## src/rtl/flow_stack_pkg.sv

```systemverilog
// flow_stack_pkg: op encoding shared by decode and flow_stack, plus the
// per-stack command bundle that flow_stack derives from a decoded op.
package flow_stack_pkg;

  localparam int FS_OP_W = 3;

  localparam logic [FS_OP_W-1:0] FS_OP_NONE   = 3'd0;
  localparam logic [FS_OP_W-1:0] FS_OP_CALL   = 3'd1;
  localparam logic [FS_OP_W-1:0] FS_OP_RET    = 3'd2;
  localparam logic [FS_OP_W-1:0] FS_OP_PUSHEN = 3'd3;
  localparam logic [FS_OP_W-1:0] FS_OP_POPEN  = 3'd4;
  localparam logic [FS_OP_W-1:0] FS_OP_ALLEN  = 3'd5;

  // One command per stack per cycle; at most one field is set.
  typedef struct packed {
    logic push;
    logic pop;
    logic repl;
  } fs_stack_cmd_t;

  // Split a qualified op into call-stack and enable-stack commands.
  // Codes 6 and 7 fall through to "no command".
  function automatic void fs_decode(input  logic               valid,
                                    input  logic [FS_OP_W-1:0] op,
                                    output fs_stack_cmd_t      call_cmd,
                                    output fs_stack_cmd_t      en_cmd);
    call_cmd = '0;
    en_cmd   = '0;
    if (valid) begin
      case (op)
        FS_OP_CALL:   call_cmd.push = 1'b1;
        FS_OP_RET:    call_cmd.pop  = 1'b1;
        FS_OP_PUSHEN: en_cmd.push   = 1'b1;
        FS_OP_POPEN:  en_cmd.pop    = 1'b1;
        FS_OP_ALLEN:  en_cmd.repl   = 1'b1;
        default: ;
      endcase
    end
  endfunction

endpackage

```

## src/rtl/flow_stack_if.sv

```systemverilog
// flow_stack_if: decode-side op bus plus the status seen by fetch/writeback.
//
// Handshake: op_valid qualifies op/call_pc/cond_mask for exactly the cycle it
// is high. There is no ready: the unit accepts one op every cycle, so an op
// is consumed on the rising edge where op_valid=1. err_clr is a level input
// sampled every edge, independent of op_valid.
interface flow_stack_if #(
  parameter int ADDR_W     = 16,
  parameter int CALL_DEPTH = 4,
  parameter int LANES      = 1
);
  logic                                op_valid;
  logic [flow_stack_pkg::FS_OP_W-1:0]  op;
  logic [ADDR_W-1:0]                   call_pc;
  logic [LANES-1:0]                    cond_mask;
  logic                                err_clr;

  logic [ADDR_W-1:0]                   ret_addr;
  logic                                ret_valid;
  logic [$clog2(CALL_DEPTH+1)-1:0]     call_depth;
  logic [LANES-1:0]                    en_mask;
  logic                                any_en;
  logic                                err_overflow;
  logic                                err_underflow;

  // Decode stage drives ops and observes status.
  modport master (
    output op_valid, op, call_pc, cond_mask, err_clr,
    input  ret_addr, ret_valid, call_depth, en_mask, any_en,
           err_overflow, err_underflow
  );

  // flow_stack consumes ops and drives status.
  modport slave (
    input  op_valid, op, call_pc, cond_mask, err_clr,
    output ret_addr, ret_valid, call_depth, en_mask, any_en,
           err_overflow, err_underflow
  );
endinterface

```

## src/rtl/flow_stack_lifo_core.sv

```systemverilog
// lifo_core: push / pop / replace-top stack. A push into a full stack drops
// the oldest entry; a pop from an empty stack is a no-op. The top reads
// RESET_VAL whenever the stack is empty. overflow/underflow are same-cycle
// event strobes for the operation being presented.
module lifo_core #(
  parameter int               WIDTH     = 16,
  parameter int               DEPTH     = 4,
  parameter logic [WIDTH-1:0] RESET_VAL = '0,
  localparam int              CW        = $clog2(DEPTH + 1),
  localparam int              IW        = $clog2(DEPTH)
) (
  input  logic             clk,
  input  logic             rst_n,
  input  logic             push,
  input  logic             pop,
  input  logic             repl,
  input  logic [WIDTH-1:0] push_data,
  input  logic [WIDTH-1:0] repl_data,
  output logic [CW-1:0]    count,
  output logic [WIDTH-1:0] top,
  output logic             overflow,
  output logic             underflow
);

  logic [WIDTH-1:0] mem [DEPTH];
  logic [CW-1:0]    cnt;
  logic             full;
  logic             empty;
  logic [IW-1:0]    top_idx;
  logic [IW-1:0]    wr_idx;

  assign full    = (cnt == CW'(DEPTH));
  assign empty   = (cnt == '0);
  assign top_idx = IW'(cnt - CW'(1));
  assign wr_idx  = IW'(cnt);

  assign count     = cnt;
  assign top       = empty ? RESET_VAL : mem[top_idx];
  assign overflow  = push & full;
  assign underflow = pop & ~push & empty;

  // Storage and occupancy: push wins over pop, pop over replace.
  always_ff @(posedge clk or negedge rst_n) begin
    if (!rst_n) begin
      cnt <= '0;
      for (int i = 0; i < DEPTH; i++) mem[i] <= RESET_VAL;
    end else if (push) begin
      if (full) begin
        for (int i = 0; i < DEPTH - 1; i++) mem[i] <= mem[i+1];
        mem[DEPTH-1] <= push_data;
      end else begin
        mem[wr_idx] <= push_data;
        cnt         <= cnt + CW'(1);
      end
    end else if (pop) begin
      if (!empty) cnt <= cnt - CW'(1);
    end else if (repl && !empty) begin
      mem[top_idx] <= repl_data;
    end
  end

endmodule

```

## src/rtl/flow_stack.sv

```systemverilog
// flow_stack: call/return address stack and per-lane enable-mask stack.
// Two independent lifo_core instances; every status output comes straight
// from registered state, so ret_addr already shows the entry a RET pops.
// Optional build macro: FLOW_STACK_ERR_EN adds sticky overflow/underflow
// flags cleared by err_clr; without it the flags read 0.
module flow_stack
  import flow_stack_pkg::*;
#(
  parameter int ADDR_W     = 16,
  parameter int CALL_DEPTH = 4,
  parameter int EN_DEPTH   = 32,
  parameter int LANES      = 1
) (
  input  logic         clk,
  input  logic         reset,
  flow_stack_if.slave  bus
);

  localparam int CCW = $clog2(CALL_DEPTH + 1);
  localparam int ECW = $clog2(EN_DEPTH + 1);

  fs_stack_cmd_t     call_cmd;
  fs_stack_cmd_t     en_cmd;
  logic [ADDR_W-1:0] ret_next;
  logic [CCW-1:0]    call_cnt;
  logic [ADDR_W-1:0] call_top;
  logic              call_ovf;
  logic              call_unf;
  logic [LANES-1:0]  en_push_val;
  logic [ECW-1:0]    en_cnt;
  logic [LANES-1:0]  en_top;
  logic              en_ovf;
  logic              en_unf;

  // Route the decoded op to exactly one of the two stacks.
  always_comb begin
    call_cmd = '0;
    en_cmd   = '0;
    fs_decode(bus.op_valid, bus.op, call_cmd, en_cmd);
  end

  // Return target wraps modulo 2^ADDR_W.
  assign ret_next    = bus.call_pc + ADDR_W'(1);
  // A nested condition can only narrow the currently enabled lanes.
  assign en_push_val = en_top & bus.cond_mask;

  lifo_core #(
    .WIDTH     (ADDR_W),
    .DEPTH     (CALL_DEPTH),
    .RESET_VAL ('0)
  ) u_call (
    .clk       (clk),
    .rst_n     (reset),
    .push      (call_cmd.push),
    .pop       (call_cmd.pop),
    .repl      (call_cmd.repl),
    .push_data (ret_next),
    .repl_data (ret_next),
    .count     (call_cnt),
    .top       (call_top),
    .overflow  (call_ovf),
    .underflow (call_unf)
  );

  lifo_core #(
    .WIDTH     (LANES),
    .DEPTH     (EN_DEPTH),
    .RESET_VAL ({LANES{1'b1}})
  ) u_en (
    .clk       (clk),
    .rst_n     (reset),
    .push      (en_cmd.push),
    .pop       (en_cmd.pop),
    .repl      (en_cmd.repl),
    .push_data (en_push_val),
    .repl_data ({LANES{1'b1}}),
    .count     (en_cnt),
    .top       (en_top),
    .overflow  (en_ovf),
    .underflow (en_unf)
  );

  assign bus.ret_addr   = call_top;
  assign bus.ret_valid  = (call_cnt != '0);
  assign bus.call_depth = call_cnt;
  assign bus.en_mask    = en_top;
  assign bus.any_en     = |en_top;

  // Enable-stack occupancy is internal only.
  logic unused_en_cnt;
  assign unused_en_cnt = &{1'b0, en_cnt};

`ifdef FLOW_STACK_ERR_EN
  logic ovf_q;
  logic unf_q;

  // Sticky error flags; a new event in the same cycle beats err_clr.
  always_ff @(posedge clk or negedge reset) begin
    if (!reset) begin
      ovf_q <= 1'b0;
      unf_q <= 1'b0;
    end else begin
      if (call_ovf || en_ovf)   ovf_q <= 1'b1;
      else if (bus.err_clr)     ovf_q <= 1'b0;
      if (call_unf || en_unf)   unf_q <= 1'b1;
      else if (bus.err_clr)     unf_q <= 1'b0;
    end
  end

  assign bus.err_overflow  = ovf_q;
  assign bus.err_underflow = unf_q;
`else
  // Flags absent in this build; saturation/discard behaviour is unchanged.
  logic unused_err;
  assign unused_err        = &{1'b0, bus.err_clr, call_ovf, call_unf, en_ovf, en_unf};
  assign bus.err_overflow  = 1'b0;
  assign bus.err_underflow = 1'b0;
`endif

endmodule

```

## src/flat_wrapper.sv

```systemverilog
// flat-port wrapper written by rule: the top's interface ports become plain ports
module flow_stack_flat import flow_stack_pkg::*;
#(
  parameter int ADDR_W     = 16,
  parameter int CALL_DEPTH = 4,
  parameter int EN_DEPTH   = 32,
  parameter int LANES      = 1
)
  (clk, reset, bus_op_valid, bus_op, bus_call_pc, bus_cond_mask, bus_err_clr, bus_ret_addr, bus_ret_valid, bus_call_depth, bus_en_mask, bus_any_en, bus_err_overflow, bus_err_underflow);
  flow_stack_if #(.ADDR_W(ADDR_W), .CALL_DEPTH(CALL_DEPTH), .LANES(LANES)) bus_i ();
  input  logic clk;
  input  logic reset;
  input wire logic [$bits(bus_i.op_valid)-1:0] bus_op_valid;
  input wire logic [$bits(bus_i.op)-1:0] bus_op;
  input wire logic [$bits(bus_i.call_pc)-1:0] bus_call_pc;
  input wire logic [$bits(bus_i.cond_mask)-1:0] bus_cond_mask;
  input wire logic [$bits(bus_i.err_clr)-1:0] bus_err_clr;
  output wire logic [$bits(bus_i.ret_addr)-1:0] bus_ret_addr;
  output wire logic [$bits(bus_i.ret_valid)-1:0] bus_ret_valid;
  output wire logic [$bits(bus_i.call_depth)-1:0] bus_call_depth;
  output wire logic [$bits(bus_i.en_mask)-1:0] bus_en_mask;
  output wire logic [$bits(bus_i.any_en)-1:0] bus_any_en;
  output wire logic [$bits(bus_i.err_overflow)-1:0] bus_err_overflow;
  output wire logic [$bits(bus_i.err_underflow)-1:0] bus_err_underflow;
  assign bus_i.op_valid = bus_op_valid;
  assign bus_i.op = bus_op;
  assign bus_i.call_pc = bus_call_pc;
  assign bus_i.cond_mask = bus_cond_mask;
  assign bus_i.err_clr = bus_err_clr;
  assign bus_ret_addr = bus_i.ret_addr;
  assign bus_ret_valid = bus_i.ret_valid;
  assign bus_call_depth = bus_i.call_depth;
  assign bus_en_mask = bus_i.en_mask;
  assign bus_any_en = bus_i.any_en;
  assign bus_err_overflow = bus_i.err_overflow;
  assign bus_err_underflow = bus_i.err_underflow;
  flow_stack #(.ADDR_W(ADDR_W), .CALL_DEPTH(CALL_DEPTH), .EN_DEPTH(EN_DEPTH), .LANES(LANES)) u_core (.clk(clk), .reset(reset), .bus(bus_i));
endmodule
```

## config.mk

```make
export PLATFORM = asap7
export DESIGN_NAME = flow_stack_flat
export DESIGN_NICKNAME = d
export VERILOG_FILES = /design/src/rtl/flow_stack_pkg.sv /design/src/rtl/flow_stack_if.sv /design/src/rtl/flow_stack_lifo_core.sv /design/src/rtl/flow_stack.sv /design/src/flat_wrapper.sv
export SDC_FILE = /design/constraint.sdc
export NUM_CORES = 1
export LEC_CHECK = 0
export BUFFER_PORTS_ARGS = -buffer_cell BUFx2_ASAP7_75t_R
export CAP_MARGIN = 20
export CORE_MARGIN = 1.2
export CORE_UTILIZATION = 67
export CORNER = BC
export CTS_BUF_LIST = BUFx16f_ASAP7_75t_R
export DETAILED_ROUTE_END_ITERATION = 12
export HOLD_SLACK_MARGIN = 2.0
export PLACE_DENSITY = 0.88
export SETUP_SLACK_MARGIN = 50.0
export SLEW_MARGIN = 20
export SYNTH_ARGS = -nofsm -noshare
export SYNTH_HDL_FRONTEND = slang
export SYNTH_SLANG_ARGS = --single-unit
```

## constraint.sdc

```tcl
# times in ps, capacitances in fF
create_clock -name clk -period 420 [get_ports clk]
set_input_delay 21 -clock clk [delete_from_list [all_inputs] [get_ports clk]]
set_output_delay 21 -clock clk [all_outputs]
set_load 2 [all_outputs]
```

== After elaboration in Yosys (flattened, before gate mapping) ==
Cells that the tools add are included.

* Bitwise logic cells: 6
* Eq/ne operators: 12
* Multiplexer cells: 37
* Magnitude comparators: 7
* Reduce and logical (&&, ||, !) cells: 14
* Add/subtract/negate cells: 5

{| class="wikitable"
|+ Operators by type and width
! cell !! number
|-
| $mux W32 || 4
|-
| $mux W64 || 2
|-
| $bwmux W64 || 1
|-
| $mux W16 || 4
|-
| $bmux W16 S2 || 1
|-
| $bwmux W32 || 1
|-
| $demux W16 S2 || 1
|-
| $or A32 B32 Y32 || 1
|-
| $mux W6 || 4
|-
| $add A16 B1 Y16 const B || 1
|-
| $mux W3 || 5
|-
| $ge A6 B6 Y1 const B || 2
|-
| $lt A6 B1 Y1 const B || 2
|-
| $not A5 Y6 || 2
|-
| $demux W1 S5 || 2
|-
| $mux W1 || 10
|-
| $eq A3 B3 Y1 const B || 3
|-
| $add A6 B1 Y6 const B || 1
|-
| $eq A3 B2 Y1 const B || 2
|-
| $eq A6 B6 Y1 const B || 1
|-
| $ge A3 B3 Y1 const B || 2
|-
| $logic_not A6 Y1 || 1
|-
| $ne A2 B1 Y1 const B || 3
|-
| $not A2 Y3 || 2
|-
| other kinds (16) || 23
|}

* Output and inout bits: 24
* Bits in registers: 105

== Logic depth before layout (Yosys ltp) ==
Gate-level depths: netlist of the first run.

* Word-level depth: 10
* Depth in mapped cells: 11
* Mapped depth without buffers: 6

== Hierarchy ==
Synthesis of the first run repeated with hierarchy kept, for this count alone.

* Cells, all modules: 1,080
* Area total of the unflattened synthesis: 138.452 sq um

{| class="wikitable"
|+ By module, submodules not included
! module !! instances !! seq. area each (sq um) !! cells each !! area an instance (sq um)
|-
| lifo_core at u_core.u_call || 1 || 25.398 || 594 || 77.274
|-
| lifo_core at u_core.u_en || 1 || 14.405 || 437 || 55.841
|-
| flow_stack || 1 || 0.000 || 49 || 5.336
|}

== Worst setup path before layout of the first run ==
No wires, ideal clock.

* Kind: register to output
* Start point: register u_core.u_en.cnt[2] (netlist: u_core.u_en.count[2])
* End point: output port bus_en_mask
* Path buffers: 4
* Setup slack: 171.7 ps
* Required time: 399.0 ps
* Cell stages (with the launch flop): 11
* Arrival: 227.3 ps
* Path through: DFFASRHQNx1 -> BUFx2 -> INVx1 -> XNOR2x2 -> OR3x1 -> NAND3x1 -> AO32x1 -> BUFx6f -> BUFx12f -> INVx2 -> BUFx2

* Word-level cells in the longest chain between the ends: 6

{| class="wikitable"
|+ RTL lines
! element !! line !! RTL
|-
| from (decl) || flow_stack_lifo_core.sv:26 || <nowiki>logic [CW-1:0] cnt;</nowiki>
|-
| from (signal assigned) || flow_stack_lifo_core.sv:53 || <nowiki>cnt <= cnt + CW'(1);</nowiki>
|-
| from (signal assigned) || flow_stack_lifo_core.sv:56 || <nowiki>if (!empty) cnt <= cnt - CW'(1);</nowiki>
|-
| $sub A6 B1 Y6 || n/a ||
|-
| $not A5 Y6 (implied by the code) || flow_stack_lifo_core.sv:38 || <nowiki>assign top = empty ? RESET_VAL : mem[top_idx];</nowiki>
|-
| $bmux W1 S5 || flow_stack_lifo_core.sv:38 ||
|-
| $mux W1 (implied by the code) (2 in series) || flow_stack_lifo_core.sv:38 ||
|-
| $mux W1 (*) || flow_stack_lifo_core.sv:38 ||
|-
| to (decl) || flat_wrapper.sv:21 || <nowiki>output wire logic [$bits(bus_i.en_mask)-1:0] bus_en_mask;</nowiki>
|}

Mark *: on every way between the ends. The rest lies on a longest branch, timed or not. The select of a mux whose other input is x is not followed.

== Final worst setup path of the first run ==
* Start point: register u_core.u_en.cnt[0] (netlist: u_core.u_en.count[0])
* End point: output port bus_any_en

* Word-level cells in the longest chain between the ends: 6

{| class="wikitable"
|+ RTL lines
! element !! line !! RTL
|-
| $sub A6 B1 Y6 || n/a ||
|-
| $not A5 Y6 (implied by the code) || flow_stack_lifo_core.sv:38 ||
|-
| $bmux W1 S5 || flow_stack_lifo_core.sv:38 ||
|-
| $mux W1 (implied by the code) (2 in series) || flow_stack_lifo_core.sv:38 ||
|-
| $mux W1 (*) || flow_stack_lifo_core.sv:38 ||
|-
| to (decl) || flat_wrapper.sv:22 || <nowiki>output wire logic [$bits(bus_i.any_en)-1:0] bus_any_en;</nowiki>
|}

Marked as above.

==> results_dict.tcl, run 1 <==
set metrics [dict create \
    wl_m3_um 1260 \
    post_cts.repair.setup_buffers 0 \
    cts_tree "done" \
    yosysWarnings 1 \
    cts_root_buffer "BUFx16f" \
    antenna_left 0 \
    worst_pin_slew_ps 282 \
    core_area_um2 179 \
    fin_skew_ps 3.77 \
    crit_arrival_ps 326 \
    first_pass_iters 4 \
    max_slew_margin_pct 11.8 \
    synth_fa_ha_area_share_pct 0 \
    drv_cap 0 \
    setup_viol 0 \
    hp-class "in2reg" \
    multi_input_comb_area_um2 72.9 \
    p_per_area_nw_per_um2 20200 \
    nets 1077 \
    wl_m4_um 527 \
    layout-drive-gt1-share_pct 33.0 \
    dieArea_um2 254 \
    clockBufferDepth 2 \
    synthCells 967 \
    grtUsageTotal_pct 13.4 \
    synth-simple-area-share_pct 21.6 \
    synth-seq-cells 105 \
    synthXorXnorAreaFrac_pct 3.67 \
    slew_violations 0 \
    m2_length_um 895 \
    critical_path_required_ps 399 \
    setup-tns-final_ps 0 \
    fmax_mhz 2880 \
    power_leakage_uw 0.0793 \
    drc 0 \
    chipWidth_um 15.9 \
    num_vias 9827 \
    start_util_pct 68.8 \
    finalHoldViolations 0 \
    cts.sinks 105 \
    ir_drop_uv 7920 \
    criticalPathCategory "reg2out" \
    die_h_um 15.9 \
    grt_start_max_net_pins 73 \
    wirelength_um 2740 \
    viasPerCell 8.50 \
    drt-initial-drc-count 369 \
    io_pins 48 \
    cp_max_fo 15 \
    layout_commonest_cell "AO21x1" \
    grt_pass1_vias 8553 \
    status "complete, no violations" \
    crit_path_start_kind "flip-flop" \
    antenna_cells 0 \
    path_clk_slew_ps 11 \
    syn_avg_cell_area_um2 0.127 \
    grt_overflow 0 \
    fill_cells 973 \
    design_area_um2 131 \
    port_buffers 44 \
    dp_hpwl_um 1760 \
    rows 49 \
    rsz0062_at_grt "false" \
    yosysUniqueCellTypes 36 \
    synth_comb_area_leader "compound AO/OA/AOI/OAI gates" \
    total_power_uw 2650 \
    end_kind "primary output" \
    insertion_delay_ps 40 \
    finalCriticalPeriod_ps 347 \
    grt_pass1_wl_um 4380 \
    area_delta_synth_final_pct 6.83 \
    cts_buffers 9 \
    synth_seq_area_share_pct 32.4 \
    place_congestion 0.587 \
    seqCellArea_um2 39.8 \
    final.period_utilization_pct 82.7 \
    place_area_um2 127 \
    synth-compound-area-share_pct 34.0 \
    most-common-layout-cells "AO21x1 (128), DFFASRHQNx1 (105), TIEHIx1 (105)" \
    routedWlPerCell_um 2.37 \
    syn_area_um2 123 \
    htreeDepth 3 \
]
## state kept, by name (all words and copies together) (netlist names)
register / flops
u_core.u_en.mem: 32
u_core.u_call.mem: 64
u_core.u_call.count: 3
u_core.u_en.count: 6
## worst paths after layout
check,slack (ps),end,from,cells past startpoint
max,73,bus_any_en,u_core.u_en.count[0],8
min,8,u_core.u_call.mem[13],bus_call_pc[13],3
max reg2reg,91,u_core.u_en.mem[5],u_core.u_en.count[0],6
min reg2reg,39,u_core.u_call.mem[57],u_core.u_call.mem[57],1
max in group asynchronous,283,u_core.u_en.mem[30],reset,1
min in group asynchronous,11,u_core.u_call.mem[49],reset,1
## timing repair
| item | 4_1_cts | 5_1_grt |
|---|---|---|
| gates resized for setup | 1 | 1 |
| hold endpoints to repair | 2 | 0 |
| hold buffers | 1 | 0 |
| pin swaps | 0 | 0 |
| setup endpoints to repair | 2 | 2 |
## layer usage
metal | global-route usage, % | part of all wire (%) | vias to the layer above
M7 | 0 | 0 | -
M6 | 0 | 0 | 0
M5 | 2.44 | 2.0 | 0
M4 | 3.11 | 19 | 62
M3 | 25.0 | 46 | 1025
M2 | 35.2 | 33 | 5230
M1 | - | - | 3510
## power by group
part / total [µW] / switching, µW / internal [µW]
Sequential: 856 / 206 / 650
Clock: 373 / 167 / 206
Combinational: 1420 / 778 / 639
## critical path, cell delays in order, from the launching register on
cell and delay [ps]:
DFFASRHQNx1 77, BUFx3 32, AND2x2 30, XNOR2x2 33, OR3x1 23, NAND3x1 12, AO32x2 48, INVx2 9
BUFx2 17
## cell families (layout without fill, tap and decap cells)
group | Yosys count | in the layout
compound gates | 395 | 395
xor+xnor | 28 | 28
buf+inv | 144 | 130
flops | 105 | 105
other cells | 2 | 107
simple gates | 293 | 293
## cell usage after synthesis
library cell | n | area, µm²
TIEHIx1 | 1 | 0.0437
AND2x2 | 35 | 3.06
OA22x2 | 1 | 0.146
OA21x2 | 56 | 5.72
BUFx4f | 1 | 0.117
OA31x2 | 1 | 0.219
OA211x2 | 93 | 10.8
TIELOx1 | 1 | 0.0437
OR4x1 | 15 | 1.53
INVx1 | 49 | 2.14
BUFx6f | 6 | 0.875
NAND2x1 | 52 | 4.55
AO21x1 | 128 | 11.2
AND4x1 | 9 | 0.919
AO32x1 | 4 | 0.467
NAND2x2 | 1 | 0.146
OAI21x1 | 56 | 6.53
OR3x1 | 54 | 4.72
INVx2 | 1 | 0.0583
NAND3x1 | 2 | 0.321
DFFASRHQNx1 | 105 | 39.8
AND5x1 | 2 | 0.233
AO221x1 | 1 | 0.146
AOI211x1 | 2 | 0.350
XOR2x2 | 4 | 0.642
BUFx2 | 81 | 5.90
OR2x2 | 53 | 4.64
AND3x1 | 49 | 4.29
XNOR2x2 | 23 | 3.69
OR5x1 | 9 | 1.05
BUFx12f | 3 | 0.787
OAI22x1 | 1 | 0.146
XNOR2x1 | 1 | 0.175
AOI21x1 | 52 | 6.07
BUFx3 | 3 | 0.262
NOR2x1 | 12 | 1.05
## area by class of cell
type                    instances  area share, %
multi-input cells             716           55.5
flip-flops and latches        105           30.3
repair buffers                 64           3.90
tie cells                     107           3.57
clock buffers                   9           2.20
well taps                      98           2.18
inverters                      50           1.69
clock inverters                 7          0.655
## per-stage QoR
stage | worst slack (ps) | utilization (%) | cells | hold slack, ps
floorplan | 172 | - | 1072 | -4.79
global placement | 87.8 | 71.3 | 1138 | 38.2
detailed placement | 86.5 | 71.3 | 1139 | 38.7
CTS | 55.2 | 73.5 | 1156 | 6.25
global route | 64.4 | 73.5 | 1156 | 7.84
finish | 72.7 | 73.5 | 1156 | 7.71
Note: power is estimated with default switching activity, not from simulation.
==> run 2, diff against run 1 <==
Settings changed: ABC_AREA from default to 1, CORE_UTILIZATION 67 to 62, PLACE_DENSITY 0.88 to 0.83.
Clock period 420 ps to 320 ps, I/O delays scaled along.
==> run 2 against run 1 <==
Against the previous run:
- worst setup slack got worse by 22 ps
- register-to-register slack got worse by 40 ps
- sequential power rose by 23%
- critical path depth rose by 3
- via count fell by 7.1%
- critical path type unchanged
- core utilization fell by 2.0 points
- first-iteration DRC count fell by 50%
- count of clock-buffer cells in the layout did not move
==> results_dict.tcl, run 2 <==
set metrics [dict create \
    status "complete, no violations" \
    layout_commonest_cell "AND2x2" \
    yosysUniqueCellTypes 37 \
    grt_start_max_net_pins 48 \
    viasPerCell 7.68 \
    yosysMostFrequentCell "AND2x2" \
    slew_violations 0 \
    nets 1106 \
    yosysWarnings 1 \
    criticalPathCategory "reg2out" \
    crit_path_max_incr_delay_ps 52 \
    port_buffers 44 \
    start_util_pct 63.5 \
    die_h_um 16.4 \
    area_delta_synth_final_pct 12.6 \
    num_vias 9127 \
    p_per_area_nw_per_um2 28200 \
    cp_max_fo 6 \
    rr_worst_depth 13 \
    insertion_delay_ps 41 \
    finalHoldViolations 0 \
    drt-initial-drc-count 184 \
    largest_register "u_core.u_call.mem" \
    synth_top_area_cell "DFFASRHQNx1" \
    setup-tns-final_ps 0 \
    reg2reg_slack_ps 51 \
    fin_skew_ps 4.38 \
    wirelength_um 2690 \
    setup_viol 0 \
    cts_tree "done" \
    antenna_cells 0 \
    antenna_left 0 \
    synth_seq_area_share_pct 32.7 \
    synth_ff_type "DFFASRHQNx1" \
    seq_power_share_pct 27.2 \
    swShare_pct 44.9 \
    grt_pass1_vias 8504 \
    hp-class "in2async" \
    largest_register_ffs 64 \
    worstPathCellList "NAND2x2 -> BUFx6f -> INVx3 -> NAND2x2 -> NOR2x1 -> AOI21x1 -> OAI21x1 -> NOR2x1 -> NOR2x2 -> BUFx6f -> BUFx2" \
    cts_buffers 9 \
    dieArea_um2 270 \
    r2r-start "u_core.u_en.count[0]" \
    first_pass_iters 4 \
    synthTopCellsByArea "DFFASRHQNx1 (33%), AND2x2 (8.0%), OA21x2 (6.0%)" \
    cts.sinks 105 \
    chipWidth_um 16.4 \
    worst_hold_slack_ps 2.44 \
    clkPwrFrac_pct 12.4 \
    synthTopCellsByCount "AND2x2 (112), DFFASRHQNx1 (105), INVx1 (101), AO21x1 (79), OA21x2 (72)" \
    clockBufferDepth 2 \
    switchingPower_uw 1740 \
    r2r-end "u_core.u_en.mem[16]" \
    grt_overflow 0 \
    most-common-layout-cells "AND2x2 (111), DFFASRHQNx1 (105), TIEHIx1 (105)" \
    layout-drive-gt1-share_pct 31.5 \
    grtUsageTotal_pct 12.3 \
    synth-seq-cells 105 \
    routedWlPerCell_um 2.26 \
    drv_cap 0 \
    rows 51 \
    synth_top_area_share_pct 32.7 \
    final.period_utilization_pct 84.2 \
    crit_path_start_kind "flip-flop" \
    finalCriticalPeriod_ps 270 \
    fmax_mhz 3710 \
    io_pins 48 \
    worst_pin_slew_ps 155 \
    async_flop_share_pct 100 \
    end_kind "primary output" \
    synthCells 929 \
    ir_drop_uv 10200 \
    place_congestion 0.567 \
    path_clk_slew_ps 13 \
    critical_path_required_ps 304 \
    cp_slowest_cell "DFFASRHQNx1" \
    rsz0062_at_grt "true" \
    endpoint "bus_en_mask" \
    p_comb_share_pct 60.3 \
    dp_hpwl_um 1790 \
    max_slew_margin_pct 51.7 \
    startpoint "u_core.u_en.count[0]" \
    drc 0 \
    grt_pass1_wl_um 4250 \
    cts_root_buffer "BUFx16f" \
    core_area_um2 192 \
    htreeDepth 3 \
    syn_area_um2 122 \
    power_leakage_uw 0.0754 \
    intPower_uw 2130 \
    crit_arrival_ps 254 \
    syn_avg_cell_area_um2 0.131 \
]
[run 2: cell types whose count changed in the layout (fill, tap and decap cells not counted), sizes merged, moves of 50 or more]
cell	previous run	this run
OR2	53	2
AND2	35	113
OA211	93	0
INV	56	111
OR3	54	0
NOR2	12	62
[run 2: layout make-up]
class                   count  area [µm²]
clock buffers               9        2.89
clock inverters             7       0.977
fillers                   966        54.7
inverters                 106        4.83
multi-input cells         654        72.3
flip-flops and latches    105        39.8
well taps                 102        2.97
tie cells                 107        4.68
repair buffers             99        8.75
[run 2: stage by stage]
| step | instances | setup slack (ps) | utilization (%) | power [µW] | area [µm²] |
|---|---|---|---|---|---|
| 5_1_grt | 1189 | 44.7 | 71.5 | 3980 | 137 |
| 6_report | 1189 | 50.5 | 71.5 | 3870 | 137 |
| 4_1_cts | 1186 | 50.0 | 71.1 | 3810 | 136 |
| 3_3_place_gp | 1151 | 22.0 | 68.0 | 3190 | 130 |
| 3_5_place_dp | 1151 | 17.8 | 68.0 | 3200 | 130 |
| 2_1_floorplan | 1034 | 73.5 | - | 2880 | 126 |
[run 2: routing by layer]
metal	wire length, µm	global-route usage, %	part of all wire (%)
M2	843	26.9	31
M3	1430	27.6	53
M4	341	2.47	13
M5	74	2.69	2.8
M6	0	0	0
M7	0	0	0
[run 2: worst min-delay path by stage]
stage | slack, ps | to
6_report | 2 | u_core.u_call.mem[58]
3_5_place_dp | 37 | u_core.u_call.mem[58]
2_1_floorplan | -10 | u_core.u_en.mem[0]
3_3_place_gp | 39 | u_core.u_call.mem[58]
5_1_grt | 5 | u_core.u_call.mem[58]
4_1_cts | 6 | u_core.u_call.mem[58]
[run 2: cells by family after synthesis]
logic type,after synthesis,synth area share (%)
compound gates,343,32.7
simple gates,295,24.2
buf+inv,168,8.20
flops,105,32.7
xor+xnor,16,2.11
other cells,2,0.0718
[run 2: power by group through the flow]
stage / Clock [µW] / Sequential, µW / Combinational, µW
2_1_floorplan: 0 / 1010 / 1870
3_3_place_gp: 0 / 1060 / 2130
3_5_place_dp: 0 / 1060 / 2140
4_1_cts: 480 / 1050 / 2280
5_1_grt: 496 / 1070 / 2420
6_report: 481 / 1050 / 2330
[run 2: timing repair]
item                                    in CTS  in global routing
gates resized for setup                     10                 16
endpoints found under the hold margin        6                  0
pin swaps                                    5                  6
hold buffers                                 2                  0
endpoints found under the setup margin      39                 39
setup buffers                               17                  3
[run 2: critical path: cells and delay by family (launching register included)]
| kind | cells | cell delay [ps] |
|---|---|---|
| compound gates | 2 | 26 |
| flops | 1 | 52 |
| simple gates | 5 | 70 |
| buf+inv | 4 | 58 |
